==> src/rtl/shift_ctrl_pkg.sv <==
// Shared types for the shift register sequencer: state encoding and counter sizing.
package shift_ctrl_pkg;

  typedef enum logic [2:0] {
    IDLE    = 3'd0,
    SHIFT   = 3'd1,
    GAP     = 3'd2,
    CAPTURE = 3'd3,
    DONE    = 3'd4
  } state_e;

  // Bit counter must be able to represent the full word width.
  function automatic int bit_cnt_w(input int width);
    return $clog2(width + 1);
  endfunction

endpackage

==> src/rtl/shift_register_ctrl_gap_timer.sv <==
// Loadable down-counter that times the idle cycles between shift pulses.
// Saturates at zero so a full-scale load never wraps.
module gap_timer #(
  parameter int W = 8
) (
  input  logic         clk,
  input  logic         reset,
  input  logic         load,
  input  logic [W-1:0] load_val,
  input  logic         dec,
  output logic         expire
);

  logic [W-1:0] count_q;
  logic [W-1:0] count_d;

  // Load takes priority; decrement stops at zero.
  always_comb begin
    count_d = count_q;
    if (load) begin
      count_d = load_val;
    end else if (dec && (count_q != '0)) begin
      count_d = count_q - W'(1);
    end
  end

  // Counter register with synchronous active-low reset.
  always_ff @(posedge clk) begin
    if (!reset) begin
      count_q <= '0;
    end else begin
      count_q <= count_d;
    end
  end

  assign expire = (count_q == W'(1));

endmodule

==> src/rtl/shift_register_ctrl.sv <==
// Sequencer for one serial-in shift register.
//
//   state   | meaning
//   IDLE    | waiting for a word, in_ready high
//   SHIFT   | one shift pulse presented to the register
//   GAP     | idle cycles between pulses, data held
//   CAPTURE | sample the register after the final shift
//   DONE    | captured word offered on the result port
module shift_register_ctrl
  import shift_ctrl_pkg::*;
#(
  parameter int WIDTH     = 8,
  parameter int DIV_W     = 8,
  parameter bit MSB_FIRST = 1'b1
) (
  input  logic             clk,
  input  logic             reset,
  input  logic             in_valid,
  output logic             in_ready,
  input  logic [WIDTH-1:0] in_word,
  input  logic [DIV_W-1:0] div,
  output logic             sr_data,
  output logic             sr_shift_enable,
  input  logic [WIDTH-1:0] sr_q,
  output logic             out_valid,
  input  logic             out_ready,
  output logic [WIDTH-1:0] out_word,
  output logic             busy
);

  localparam int CNT_W = bit_cnt_w(WIDTH);

  state_e             state_q, state_d;
  logic [WIDTH-1:0]   word_q, word_d;
  logic [DIV_W-1:0]   div_q, div_d;
  logic [CNT_W-1:0]   bit_cnt_q, bit_cnt_d;
  logic               sr_data_q, sr_data_d;
  logic               sr_shift_enable_q, sr_shift_enable_d;
  logic               out_valid_q, out_valid_d;
  logic [WIDTH-1:0]   out_word_q, out_word_d;
  logic               gap_load, gap_dec, gap_expire;
  logic               accept;

  // word_q always holds the bits still to be sent with the next one at its head.
  function automatic logic head_bit(input logic [WIDTH-1:0] w);
    return MSB_FIRST ? w[WIDTH-1] : w[0];
  endfunction

  function automatic logic [WIDTH-1:0] drop_head(input logic [WIDTH-1:0] w);
    return MSB_FIRST ? {w[WIDTH-2:0], 1'b0} : {1'b0, w[WIDTH-1:1]};
  endfunction

  gap_timer #(.W(DIV_W)) u_gap_timer (
    .clk      (clk),
    .reset    (reset),
    .load     (gap_load),
    .load_val (div_q),
    .dec      (gap_dec),
    .expire   (gap_expire)
  );

  // State and datapath registers; reset aborts any word in flight.
  always_ff @(posedge clk) begin
    if (!reset) begin
      state_q           <= IDLE;
      word_q            <= '0;
      div_q             <= '0;
      bit_cnt_q         <= '0;
      sr_data_q         <= 1'b0;
      sr_shift_enable_q <= 1'b0;
      out_valid_q       <= 1'b0;
      out_word_q        <= '0;
    end else begin
      state_q           <= state_d;
      word_q            <= word_d;
      div_q             <= div_d;
      bit_cnt_q         <= bit_cnt_d;
      sr_data_q         <= sr_data_d;
      sr_shift_enable_q <= sr_shift_enable_d;
      out_valid_q       <= out_valid_d;
      out_word_q        <= out_word_d;
    end
  end

  // Next-state logic.
  always_comb begin
    state_d = state_q;
    unique case (state_q)
      IDLE:    if (accept) state_d = SHIFT;
      SHIFT: begin
        if (bit_cnt_q == CNT_W'(WIDTH - 1)) state_d = CAPTURE;
        else if (div_q == '0)               state_d = SHIFT;
        else                                state_d = GAP;
      end
      GAP:     if (gap_expire) state_d = SHIFT;
      CAPTURE: state_d = DONE;
      DONE:    if (out_ready) state_d = IDLE;
      default: state_d = IDLE;
    endcase
  end

  // Registered outputs are computed from the next state so they line up with it.
  always_comb begin
    word_d            = word_q;
    div_d             = div_q;
    bit_cnt_d         = bit_cnt_q;
    sr_data_d         = sr_data_q;
    out_word_d        = out_word_q;
    sr_shift_enable_d = (state_d == SHIFT);
    out_valid_d       = (state_d == DONE);
    gap_load          = (state_q == SHIFT) && (state_d == GAP);
    gap_dec           = (state_q == GAP);

    if (accept) begin
      div_d     = div;
      bit_cnt_d = '0;
      sr_data_d = head_bit(in_word);
      word_d    = drop_head(in_word);
    end else if (state_d == SHIFT) begin
      sr_data_d = head_bit(word_q);
      word_d    = drop_head(word_q);
    end

    if (state_q == SHIFT) bit_cnt_d = bit_cnt_q + CNT_W'(1);
    if (state_q == CAPTURE) out_word_d = sr_q;
  end

  // Handshake and status outputs.
  always_comb begin
    in_ready = reset && (state_q == IDLE);
    accept   = in_valid && in_ready;
    busy     = (state_q != IDLE);
  end

  assign sr_data         = sr_data_q;
  assign sr_shift_enable = sr_shift_enable_q;
  assign out_valid       = out_valid_q;
  assign out_word        = out_word_q;

endmodule

==> config.mk <==
export PLATFORM = ihp-sg13g2
export DESIGN_NAME = shift_register_ctrl
export DESIGN_NICKNAME = d
export VERILOG_FILES = /design/src/rtl/shift_ctrl_pkg.sv /design/src/rtl/shift_register_ctrl_gap_timer.sv /design/src/rtl/shift_register_ctrl.sv
export SDC_FILE = /design/constraint.sdc
export NUM_CORES = 1
export LEC_CHECK = 0
export BUFFER_PORTS_ARGS = -buffer_cell sg13g2_buf_2
export CAP_MARGIN = 20
export CORE_MARGIN = 20
export CORE_UTILIZATION = 60
export DETAILED_ROUTE_END_ITERATION = 6
export PLACE_DENSITY = 0.93
export SYNTH_ARGS = -nofsm -noshare
export SYNTH_HDL_FRONTEND = slang
export SYNTH_SLANG_ARGS = --single-unit
==> constraint.sdc <==
create_clock -name clk -period 1.8 [get_ports clk]
set_clock_uncertainty 0.05 [all_clocks]
set_input_delay 0.27 -clock clk [delete_from_list [all_inputs] [get_ports clk]]
set_output_delay 0.27 -clock clk [all_outputs]
set_load 0.02 [all_outputs]
Yosys cells after proc, flatten, opt, wreduce, memory -nomap -nowiden

Cells that the tools add are included.

$add $sub $neg: 2
Multiply operators: 0
Divide/modulo/power cells: 0
Order comparisons: 0
Equal/unequal tests: 9
Shift-type cells: 0
Muxes and demuxes: 14
Bitwise logic cells: 0
Reduce and logical (&&, ||, !) cells: 11

Operators by type and width:

| cell                | number |
|---|---|
| $mux 8              | 4 |
| $pmux 3 s5          | 1 |
| $eq 3x2->1 const B  | 3 |
| $mux 3              | 3 |
| $eq 8x1->1 const B  | 1 |
| $logic_not 8->1     | 1 |
| $mux 4              | 2 |
| $reduce_bool 8->1   | 1 |
| $sub 8x1->8 const B | 1 |
| $eq 3x1->1 const B  | 2 |
| $eq 3x3->1 const B  | 2 |
| $reduce_bool 2->1   | 3 |
| $add 4x1->4 const B | 1 |
| $eq 4x3->1 const B  | 1 |
| $logic_and 1x1->1   | 4 |
| $mux 2              | 2 |
| $logic_not 3->1     | 1 |
| $reduce_bool 3->1   | 1 |
| $mux 1              | 2 |

Bits in registers: 41
Latch bits: 0
Bits in writable memories: 0
Bits in read-only memories: 0
Bits of input ports: 28
Output and inout bits: 13
Logic and storage cells: 45
Memories: 0

Depth between registers and ports, before layout

Gate-level depths: netlist (run 1).

Depth in word-level cells: 8
Depth in mapped cells: 8
Gate-level depth less buffers: 5

Hierarchy

A second synthesis (run 1) with hierarchy kept.

Cells, all modules: 227
Area total of the unflattened synthesis: 3899.1 um^2

Modules (own cells, without submodules):

| module              | instances | cells an instance | area an instance (um^2) | seq. area each (um^2) |
|---|---|---|---|---|
| shift_register_ctrl | 1         | 164               | 2943.0                  | 1567.6 |
| gap_timer           | 1         | 63                | 956.2                   | 391.9 |

Least setup slack after synthesis (run 1)

OpenSTA, ideal clock, no wires.

Path kind: input to output
Start: in reset
End: out in_ready
Arrival time: 0.930 ns
Required time: 1.480 ns
Slack: 0.550 ns
Stages: 5
Path buffers: 3
Cells stage by stage: buf_1 inv_1 buf_1 buf_1 nor2_1

Longest elaborated chain between the ends: 1

RTL lines:

| item               | line                       | source |
|---|---|---|
| start: declaration | shift_register_ctrl.sv:17  | `input logic reset,` |
| $logic_and 1x1->1  | shift_register_ctrl.sv:130 | `in_ready = reset && (state_q == IDLE);` |
| end: declaration   | shift_register_ctrl.sv:19  | `output logic in_ready,` |

No other way between the ends.

Worst setup path in the final report (run 1)

Start: reg state_q[1]
End: reg word_q[6]

Longest elaborated chain between the ends: 7
Elaborated cells on any way between the ends: 14
Those cells by class: eq/ne: 5; mux: 5; reduce/logical: 4

RTL lines:

| item                               | line                                                  | source |
|---|---|---|
| start: declaration                 | shift_register_ctrl.sv:33                             | `state_e state_q, state_d;` |
| start signal: assignment           | shift_register_ctrl.sv:74                             | `state_q <= state_d;` |
| $logic_not 3->1                    | shift_register_ctrl.sv:88, shift_register_ctrl.sv:130 |  |
| $logic_and 1x1->1                  | shift_register_ctrl.sv:130                            |  |
| $logic_and 1x1->1                  | shift_register_ctrl.sv:131                            | `accept = in_valid && in_ready;` |
| $mux 3                             | shift_register_ctrl.sv:89                             | `IDLE: if (accept) state_d = SHIFT;` |
| $pmux 3 s5                         | shift_register_ctrl.sv:88                             | `unique case (state_q)` |
| $eq 3x1->1                         | shift_register_ctrl.sv:119                            | `end else if (state_d == SHIFT) begin` |
| $reduce_bool 2->1 (no source line) | n/a                                                   |  |
| end signal: assignment             | shift_register_ctrl.sv:75                             | `word_q <= word_d;` |
| end: declaration                   | shift_register_ctrl.sv:34                             | `logic [WIDTH-1:0] word_q, word_d;` |

Parallel ways exist; a longest one is shown, timed or not.
A chain may end at the register's enable or synchronous reset.

==> results.sh, run 1 <==
export IMPL_outcome="complete, no violations"
export IMPL_maxCapViolations=0
export IMPL_p_sw_mw=0.449
export IMPL_grt_pass1_wl_microns=11600
export IMPL_netlist_area_sq_um=3910
export IMPL_worst_pin_slew_ns=0.282
export IMPL_drive_gt1_share_pct=17.6
export IMPL_grt_start_max_net_pins=9
export IMPL_cts_setup_buffers=0
export IMPL_io_buffers=40
export IMPL_cts_made_buffers=9
export IMPL_slew_headroom_pct=88.8
export IMPL_synth_top_cell_area_share_pct=50.1
export IMPL_area_growth_pct=18.3
export IMPL_ys_seq_elements=40
export IMPL_cp_arrival_ns=1.48
export IMPL_antenna_found_initial=0
export IMPL_diodes=0
export IMPL_floorplan_rows=20
export IMPL_synth_seq_area_share_pct=50.1
export IMPL_ant_nets=0
export IMPL_first_pass_iters=4
export IMPL_clock_sinks=40
export IMPL_vias_per_cell=5.72
export IMPL_rsz0062_at_grt="false"
export IMPL_final_hold_viol_count=0
export IMPL_crit_required_ns=1.85
export IMPL_wire_per_inst_microns=21.7
export IMPL_p_comb_share_pct=17.6
export IMPL_reg2reg_setup_slack_ns=0.37
export IMPL_place_hpwl_microns=5760
export IMPL_fin_nets=360
export IMPL_initial_utilization_pct=64.5
export IMPL_htreeDepth=3
export IMPL_period_share_pct=79.5
export IMPL_globalRouteOverflowTotal=0
export IMPL_clock_latency_ns=0.22
export IMPL_n_tap_cell=0
export IMPL_drv_slew=0
export IMPL_synth_ff_type="dfrbpq_1"
export IMPL_core_region_area_sq_um=6060
export IMPL_cts_buffer_depth=2
export IMPL_cts_root_buffer="buf_4"
export IMPL_finalSetupViolCount=0
export IMPL_critical_path_max_fanout=7
export IMPL_reg2regPathDepth=7
export IMPL_drv_fanout=0
export IMPL_power_share_clock_pct=17.8
export IMPL_dr_first_iter_drc_count=126
export IMPL_drc=0
export IMPL_die_height_microns=121
export IMPL_whs_endpoint="word_q[1]$_SDFFE_PN0P_"
export IMPL_yosysTopAreaCell="dfrbpq_1"
export IMPL_grt_pass1_vias=1925
export IMPL_dieArea_sq_um=14600
export IMPL_grtUsageTotal_pct=7.32
export IMPL_min_from="in_word[0]"
export IMPL_cts_tree="built"
export IMPL_power_frac_seq_pct=64.6
export IMPL_setup_tns_ns=0
export IMPL_syn_area_per_cell_sq_um=16.3
export IMPL_whs_path_depth=3
export IMPL_dp_slack_ns=0.309
export IMPL_worstReg2RegEnd="word_q[6]$_SDFFE_PN0P_"
export IMPL_vias=1889
export IMPL_finalCriticalPeriod_ns=1.43
export IMPL_crit_type="reg2reg"
export IMPL_p_int_mw=1.63
export IMPL_cts_resized=0
export IMPL_yosysWarningCount=1
export IMPL_synthesis_instances=240
export IMPL_cts_hold_buffers=0
export IMPL_fmax_mhz=698
export IMPL_hold_class="in2reg"
export IMPL_die_width_microns=121
export IMPL_startpoint_type="flip-flop"
export IMPL_ios=41
export IMPL_synthTopCellsByArea="dfrbpq_1 50%, o21ai_1 6.7%, nand2_1 5.8%"
export IMPL_r2r_start="state_q[1]$_SDFF_PN0_"
export IMPL_ir_drop_mv=4.73
export IMPL_p_leak_nw=113
export IMPL_p_per_area_nw_per_um2=450
export IMPL_routed_wirelength_microns=7150
export IMPL_worst_slack_ns=0.368
export IMPL_p_sw_share_pct=21.6
export IMPL_synth_distinct_cells=32
export IMPL_clk_pin_slew_ns=0.04
export IMPL_place_congestion=0.509
export IMPL_endpoint_kind="flip-flop"
## cells in the mapped netlist, types with 2 or more instances
cell type / instances
a21oi_1: 18
nor3_1: 4
nand3b_1: 3
nor3_2: 5
mux2_1: 8
or2_1: 2
dfrbpq_1: 40
a221oi_1: 2
and3_1: 3
o21ai_1: 29
nand2_1: 31
nand4_1: 8
inv_1: 14
nand3_1: 18
nor2b_1: 6
buf_1: 9
nor4_2: 2
buf_8: 4
a22oi_1: 5
nor2_1: 12
and2_1: 6
## per-stage QoR
| stage | hold slack [ns] | total power, mW | util (%) | instance area [sq um] | cells |
|---|---|---|---|---|---|
| 6_report | 0.159 | 2.08 | 76.3 | 4620 | 330 |
| 5_1_grt | 0.147 | 2.17 | 76.3 | 4620 | 330 |
| 4_1_cts | 0.149 | 2.08 | 76.3 | 4620 | 330 |
| 3_5_place_dp | 0.236 | 1.72 | 74.2 | 4490 | 321 |
| 3_3_place_gp | 0.233 | 1.71 | 74.2 | 4490 | 321 |
| 2_1_floorplan | 0.222 | 1.64 | - | 4190 | 279 |
## power groups by stage
stage | Sequential [mW] | Combinational, mW | Clock, mW
floorplan | 1.35 | 0.293 | 0
CTS | 1.34 | 0.361 | 0.379
detailed placement | 1.36 | 0.359 | 0
finish | 1.34 | 0.367 | 0.370
global route | 1.35 | 0.403 | 0.414
global placement | 1.36 | 0.348 | 0
## cell usage in the layout (no fill, tap or decap), types with 2 or more instances in the layout
| cell type | instances |
|---|---|
| buf_2 | 40 |
| nor3_2 | 5 |
| nand2_1 | 31 |
| nand3b_1 | 3 |
| dfrbpq_1 | 40 |
| a21oi_1 | 18 |
| nor4_2 | 2 |
| buf_4 | 9 |
| a221oi_1 | 2 |
| or2_1 | 2 |
| mux2_1 | 8 |
| a22oi_1 | 5 |
| buf_1 | 17 |
| nor3_1 | 4 |
| tiehi | 40 |
| inv_1 | 14 |
| and2_1 | 6 |
| nand3_1 | 18 |
| nor2b_1 | 6 |
| and3_1 | 3 |
| nor2_1 | 12 |
| o21ai_1 | 29 |
| nand4_1 | 8 |
## worst max-delay path: stages (launching register included)
cell,delay [ns]
dfrbpq_1,0.21
buf_1,0.12
nor3_2,0.13
and3_1,0.24
buf_1,0.21
mux2_1,0.16
nand4_1,0.13
o21ai_1,0.05
## sequential cells by signal, summed over array words and instances (netlist names)
register and flops:
bit_cnt_q 4, state_q 3, word_q 7, sr_data 1, u_gap_timer.count_q 8, div_q 8, out_word 8, sr_shift_enable 1
## worst max-delay path by stage
stage                               start                     end  cells after the start
finish              state_q[1]$_SDFF_PN0_  word_q[6]$_SDFFE_PN0P_                      7
CTS                 state_q[1]$_SDFF_PN0_  word_q[6]$_SDFFE_PN0P_                      7
floorplan                           reset                in_ready                      5
global route        state_q[1]$_SDFF_PN0_  word_q[5]$_SDFFE_PN0P_                      7
global placement    state_q[1]$_SDFF_PN0_  word_q[3]$_SDFFE_PN0P_                      7
detailed placement                  reset  word_q[6]$_SDFFE_PN0P_                      8
## final cells by class
class / instances / area (sq um)
Multi-Input combinational cell: 170 / 1680
Timing Repair Buffer: 57 / 486
Sequential cell: 40 / 1960
Clock buffer: 9 / 131
Inverter: 14 / 76.2
Tie cell: 40 / 290
Fill cell: 270 / 1440
## cells by family (layout without fill, tap and decap cells)
group / count (synthesis) / after routing / synth area share, %
buf+inv: 29 / 80 / 6.64
other cells: 1 / 40 / 0.186
compound gates: 55 / 55 / 13.4
mux: 8 / 8 / 3.71
flops: 40 / 40 / 50.1
simple gates: 105 / 105 / 25.2
xor+xnor: 2 / 2 / 0.743
## layer usage
layer / wire length (microns) / vias to the layer above / part of all wire [%] / track usage [%]
Metal1: - / 999 / - / -
Metal2: 4000 / 843 / 56 / 19.9
Metal3: 2930 / 47 / 41 / 10.6
Metal4: 218 / 0 / 3.0 / 0
Metal5: 0 / - / 0 / 0
Note: power is estimated with default switching activity, not from simulation.
==> run 2: changes to the inputs <==
--- a/config.mk
+++ b/config.mk
@@ -8,9 +8,9 @@
 export BUFFER_PORTS_ARGS = -buffer_cell sg13g2_buf_2
 export CAP_MARGIN = 20
 export CORE_MARGIN = 20
-export CORE_UTILIZATION = 60
+export CORE_UTILIZATION = 56
 export DETAILED_ROUTE_END_ITERATION = 6
-export PLACE_DENSITY = 0.93
+export PLACE_DENSITY = 0.87
 export SYNTH_ARGS = -nofsm -noshare
 export SYNTH_HDL_FRONTEND = slang
 export SYNTH_SLANG_ARGS = --single-unit
==> constraint.sdc (replaced) <==
create_clock -name clk -period 1.4 [get_ports clk]
set_clock_uncertainty 0.05 [all_clocks]
set_input_delay 0.21 -clock clk [delete_from_list [all_inputs] [get_ports clk]]
set_output_delay 0.21 -clock clk [all_outputs]
set_load 0.02 [all_outputs]
==> run 2 against run 1 <==
Register-to-register slack worse by 0.22 ns. Die area is 4.8% higher. Critical path depth is 2 lower. Maximum frequency is 14% higher. Via count is 1.4% lower. Critical endpoint unchanged. Highest routed layer is now Metal5.
==> results.sh, run 2 (synthesized netlist as in run 1, its figures left out) <==
export IMPL_finalSetupViolCount=0
export IMPL_drv_slew=0
export IMPL_clock_sinks=40
export IMPL_placed_cell_area_sq_um=4530
export IMPL_cts_setup_buffers=0
export IMPL_worst_pin_slew_ns=0.231
export IMPL_worst_slack_ns=0.144
export IMPL_core_region_area_sq_um=6590
export IMPL_cts_made_buffers=9
export IMPL_floorplan_rows=21
export IMPL_place_hpwl_microns=5500
export IMPL_vias_per_cell=5.57
export IMPL_fill_cells=318
export IMPL_dr_first_iter_drc_count=142
export IMPL_cts_resized=0
export IMPL_wl_metal4_microns=283
export IMPL_instances_no_fill=334
export IMPL_first_pass_iters=4
export IMPL_hold_class="in2reg"
export IMPL_grt_pass1_wl_microns=11000
export IMPL_endpoint_kind="flip-flop"
export IMPL_die_height_microns=124
export IMPL_routed_wirelength_microns=6760
export IMPL_ios=41
export IMPL_clk_pin_slew_ns=0.04
export IMPL_p_per_area_nw_per_um2=573
export IMPL_p_leak_nw=143
export IMPL_mostFrequentLayoutCell="buf_2"
export IMPL_final_util_pct=70.6
export IMPL_fin_area_sq_um=4660
export IMPL_wire_per_inst_microns=20.2
export IMPL_rsz0062_at_grt="false"
export IMPL_finalCriticalPeriod_ns=1.26
export IMPL_drc=0
export IMPL_grt_start_max_net_pins=9
export IMPL_vias=1862
export IMPL_n_tap_cell=0
export IMPL_drive_gt1_share_pct=17.7
export IMPL_dieArea_sq_um=15300
export IMPL_diodes=0
export IMPL_cp_arrival_ns=1.30
export IMPL_startpoint_type="flip-flop"
export IMPL_cts_hold_buffers=0
export IMPL_outcome="complete, no violations"
export IMPL_critical_path_max_fanout=8
export IMPL_finalPower_mw=2.67
export IMPL_maxCapViolations=0
export IMPL_place_congestion=0.529
export IMPL_clock_latency_ns=0.22
export IMPL_final_cell_mix="41 x buf_2, 40 x dfrbpq_1, 40 x tiehi"
export IMPL_wl_metal3_microns=2710
export IMPL_cts_buffer_depth=2
export IMPL_antenna_found_initial=0
export IMPL_dp_slack_ns=0.164
export IMPL_setup_tns_ns=0
export IMPL_grtUsageTotal_pct=6.42
export IMPL_hold_ws_ns=0.109
export IMPL_cts_root_buffer="buf_4"
export IMPL_htreeDepth=3
export IMPL_area_growth_pct=19.1
export IMPL_ant_nets=0
export IMPL_fmax_mhz=796
export IMPL_io_buffers=40
export IMPL_initial_utilization_pct=59.3
export IMPL_period_share_pct=89.7
export IMPL_crit_type="reg2reg"
export IMPL_fin_nets=364
export IMPL_die_width_microns=124
export IMPL_ir_drop_mv=6.66
export IMPL_wl_metal2_microns=3750
export IMPL_cts_tree="built"
export IMPL_final_hold_viol_count=0
export IMPL_grt_pass1_vias=1809
export IMPL_slew_headroom_pct=90.8
export IMPL_crit_required_ns=1.44
export IMPL_drv_fanout=0
export IMPL_dpl_cell_count=325
export IMPL_globalRouteOverflowTotal=0
run 2: final timing paths:
check / from / to / slack, ns / depth (start not counted)
max reg2reg: u_gap_timer.count_q[2]$_SDFFE_PN0P_ / word_q[6]$_SDFFE_PN0P_ / 0.14 / 5
min reg2reg: sr_data$_SDFFE_PN0P_ / sr_data$_SDFFE_PN0P_ / 0.25 / 2
min: in_word[0] / word_q[1]$_SDFFE_PN0P_ / 0.11 / 3
max: u_gap_timer.count_q[2]$_SDFFE_PN0P_ / word_q[6]$_SDFFE_PN0P_ / 0.14 / 5
run 2: area by class of cell:
type | instances | area, sq um | share of cell area, %
multi-input combinational | 170 | 1680 | 36.1
sequential | 40 | 1960 | 42.1
clock buffer | 9 | 131 | 2.81
timing repair buffer | 61 | 517 | 11.1
inverter | 14 | 76.2 | 1.64
tie | 40 | 290 | 6.24
run 2: worst max-delay path, cell delays in order, from the launching register on:
cell,delay (ns)
dfrbpq_1,0.23
nor3_2,0.12
and2_1,0.16
a21o_1,0.23
and2_1,0.23
o21ai_1,0.11
run 2: report_power, final:
group / switching, mW / internal, mW / total, mW
sequential: 0.0579 / 1.67 / 1.73
clock: 0.236 / 0.235 / 0.471
combinational: 0.271 / 0.196 / 0.467
total: 0.565 / 2.10 / 2.67
run 2: per-layer routing:
layer / global-route usage (%) / vias to the layer above / share of wire, %
Metal2: 17.7 / 803 / 55
Metal4: 0 / 2 / 4.2
Metal3: 9.10 / 42 / 40
Metal5: 0 / - / 0.28
Metal1: - / 1015 / -
==> run 3: changes to the inputs <==
--- a/config.mk
+++ b/config.mk
@@ -7,10 +7,13 @@
 export LEC_CHECK = 0
 export BUFFER_PORTS_ARGS = -buffer_cell sg13g2_buf_2
 export CAP_MARGIN = 20
+export CELL_PAD_IN_SITES_DETAIL_PLACEMENT = 1
+export CELL_PAD_IN_SITES_GLOBAL_PLACEMENT = 2
 export CORE_MARGIN = 20
-export CORE_UTILIZATION = 56
+export CORE_UTILIZATION = 37
 export DETAILED_ROUTE_END_ITERATION = 6
-export PLACE_DENSITY = 0.87
+export GPL_TIMING_DRIVEN = 1
+export PLACE_DENSITY = 0.88
 export SYNTH_ARGS = -nofsm -noshare
 export SYNTH_HDL_FRONTEND = slang
 export SYNTH_SLANG_ARGS = --single-unit
==> run 3 against run 2 <==
Clock-buffer cell count is the same. Sequential share of layout area decreased by 0.28 points. Clock power grew 2%. Via count grew 0.11%. Total power grew 1.5%. Critical path type unchanged. Critical endpoint is now word_q[5]$_SDFFE_PN0P_. Largest cell class unchanged. Highest routed layer is now Metal4.
==> results.sh, run 3 (synthesized netlist as in run 1, its figures left out) <==
export IMPL_outcome="complete, no violations"
export IMPL_p_int_mw=2.11
export IMPL_p_leak_nw=318
export IMPL_finalCriticalPeriod_ns=1.27
export IMPL_grt_pass1_vias=2050
export IMPL_die_height_microns=143
export IMPL_finalSetupViolCount=0
export IMPL_rsz0062_at_grt="false"
export IMPL_reg2regPathDepth=6
export IMPL_ir_drop_mv=5.10
export IMPL_ant_nets=0
export IMPL_grtUsageTotal_pct=5.84
export IMPL_setup_tns_ns=0
export IMPL_diodes=0
export IMPL_mostFrequentLayoutCell="buf_2"
export IMPL_place_congestion=0.483
export IMPL_wl_metal2_microns=4580
export IMPL_cts_hold_buffers=0
export IMPL_wire_per_inst_microns=24.4
export IMPL_grt_pass1_wl_microns=12900
export IMPL_period_share_pct=90.8
export IMPL_dieArea_sq_um=20400
export IMPL_endpoint_kind="flip-flop"
export IMPL_p_comb_share_pct=18.3
export IMPL_p_per_area_nw_per_um2=578
export IMPL_area_growth_pct=19.9
export IMPL_htreeDepth=3
export IMPL_floorplan_rows=26
export IMPL_drc=0
export IMPL_p_sw_mw=0.593
export IMPL_crit_required_ns=1.44
export IMPL_cts_resized=0
export IMPL_p_sw_share_pct=21.9
export IMPL_die_width_microns=143
export IMPL_finalPower_mw=2.71
export IMPL_startpoint_type="flip-flop"
export IMPL_power_share_clock_pct=17.8
export IMPL_critical_path_max_fanout=8
export IMPL_final_hold_viol_count=0
export IMPL_cp_arrival_ns=1.32
export IMPL_dr_first_iter_drc_count=92
export IMPL_first_pass_iters=4
export IMPL_globalRouteOverflowTotal=0
export IMPL_place_hpwl_microns=6510
export IMPL_vias_per_cell=5.56
export IMPL_drv_slew=0
export IMPL_wl_metal3_microns=3490
export IMPL_fmax_mhz=786
export IMPL_worstReg2RegEnd="word_q[5]$_SDFFE_PN0P_"
export IMPL_top_layer_used="Metal4"
export IMPL_routed_wirelength_microns=8170
export IMPL_n_tap_cell=0
export IMPL_cts_made_buffers=9
export IMPL_slew_headroom_pct=88.1
export IMPL_core_region_area_sq_um=10000
export IMPL_initial_utilization_pct=38.9
export IMPL_io_buffers=40
export IMPL_clock_latency_ns=0.22
export IMPL_cts_setup_buffers=0
export IMPL_cts_buffer_depth=2
export IMPL_final_cell_mix="41 x buf_2, 40 x dfrbpq_1, 40 x tiehi"
export IMPL_reg2reg_setup_slack_ns=0.13
export IMPL_r2r_start="state_q[2]$_SDFF_PN0_"
export IMPL_cts_tree="built"
export IMPL_cts_root_buffer="buf_4"
export IMPL_crit_type="reg2reg"
export IMPL_drv_fanout=0
export IMPL_fin_nets=365
export IMPL_worst_pin_slew_ns=0.298
export IMPL_whs_endpoint="word_q[1]$_SDFFE_PN0P_"
export IMPL_wl_metal4_microns=95
export IMPL_grt_start_max_net_pins=9
export IMPL_clk_pin_slew_ns=0.04
export IMPL_whs_path_depth=3
export IMPL_ios=41
export IMPL_min_from="in_word[0]"
export IMPL_drive_gt1_share_pct=18.2
export IMPL_maxCapViolations=0
export IMPL_hold_class="in2reg"
export IMPL_clock_sinks=40
export IMPL_antenna_found_initial=0
export IMPL_vias=1864
export IMPL_power_frac_seq_pct=64.0
==> run 3: cell count changes in the layout (fill, tap and decap cells not counted), sizes merged <==
cell,delta
buf,+1
==> run 3: routing by layer <==
| metal | vias to the layer above | track usage [%] |
|---|---|---|
| Metal1 | 1018 | - |
| Metal2 | 828 | 15.2 |
| Metal3 | 18 | 8.89 |
| Metal4 | 0 | 0 |
| Metal5 | - | 0 |
==> run 3: power by group through the flow <==
stage | Sequential, mW | Combinational (mW) | Clock, mW
after detailed placement | 1.75 | 0.490 | 0
after global placement | 1.75 | 0.487 | 0
after floorplan | 1.74 | 0.376 | 0
after CTS | 1.73 | 0.493 | 0.510
final | 1.73 | 0.494 | 0.481
after global routing | 1.74 | 0.546 | 0.547
==> run 3: final cells by class <==
type / instances / area, sq um
fillers: 727 / 5360
flip-flops and latches: 40 / 1960
multi-input cells: 170 / 1680
repair buffers: 62 / 548
tie cells: 40 / 290
clock buffers: 9 / 131
inverters: 14 / 76.2
==> run 3: worst max-delay path by stage <==
stage	startpoint	to	slack [ns]	cells past startpoint
5_1_grt	state_q[2]$_SDFF_PN0_	word_q[6]$_SDFFE_PN0P_	0.02	6
3_3_place_gp	state_q[2]$_SDFF_PN0_	word_q[7]$_SDFFE_PN0P_	0.14	6
2_1_floorplan	reset	in_ready	0.27	5
4_1_cts	state_q[2]$_SDFF_PN0_	word_q[4]$_SDFFE_PN0P_	0.11	6
3_5_place_dp	state_q[2]$_SDFF_PN0_	word_q[5]$_SDFFE_PN0P_	0.13	6
6_report	state_q[2]$_SDFF_PN0_	word_q[5]$_SDFFE_PN0P_	0.13	6
==> run 3: critical path, cell delays in order (launching register included) <==
cell      delay (ns)
dfrbpq_1        0.25
nor3_2          0.15
and3_1          0.27
buf_8           0.14
mux2_1          0.10
nand4_1         0.12
o21ai_1         0.06
==> run 3: through the flow <==
stage	worst slack, ns	std cells	hold WS [ns]	instance area (sq um)	util, %
finish	0.129	335	0.0940	4690	46.6
global route	0.0199	335	0.0871	4690	46.6
CTS	0.110	335	0.0816	4690	46.6
detailed placement	0.131	326	0.237	4560	45.3
global placement	0.142	326	0.232	4560	45.3
floorplan	0.270	279	0.222	4190	-
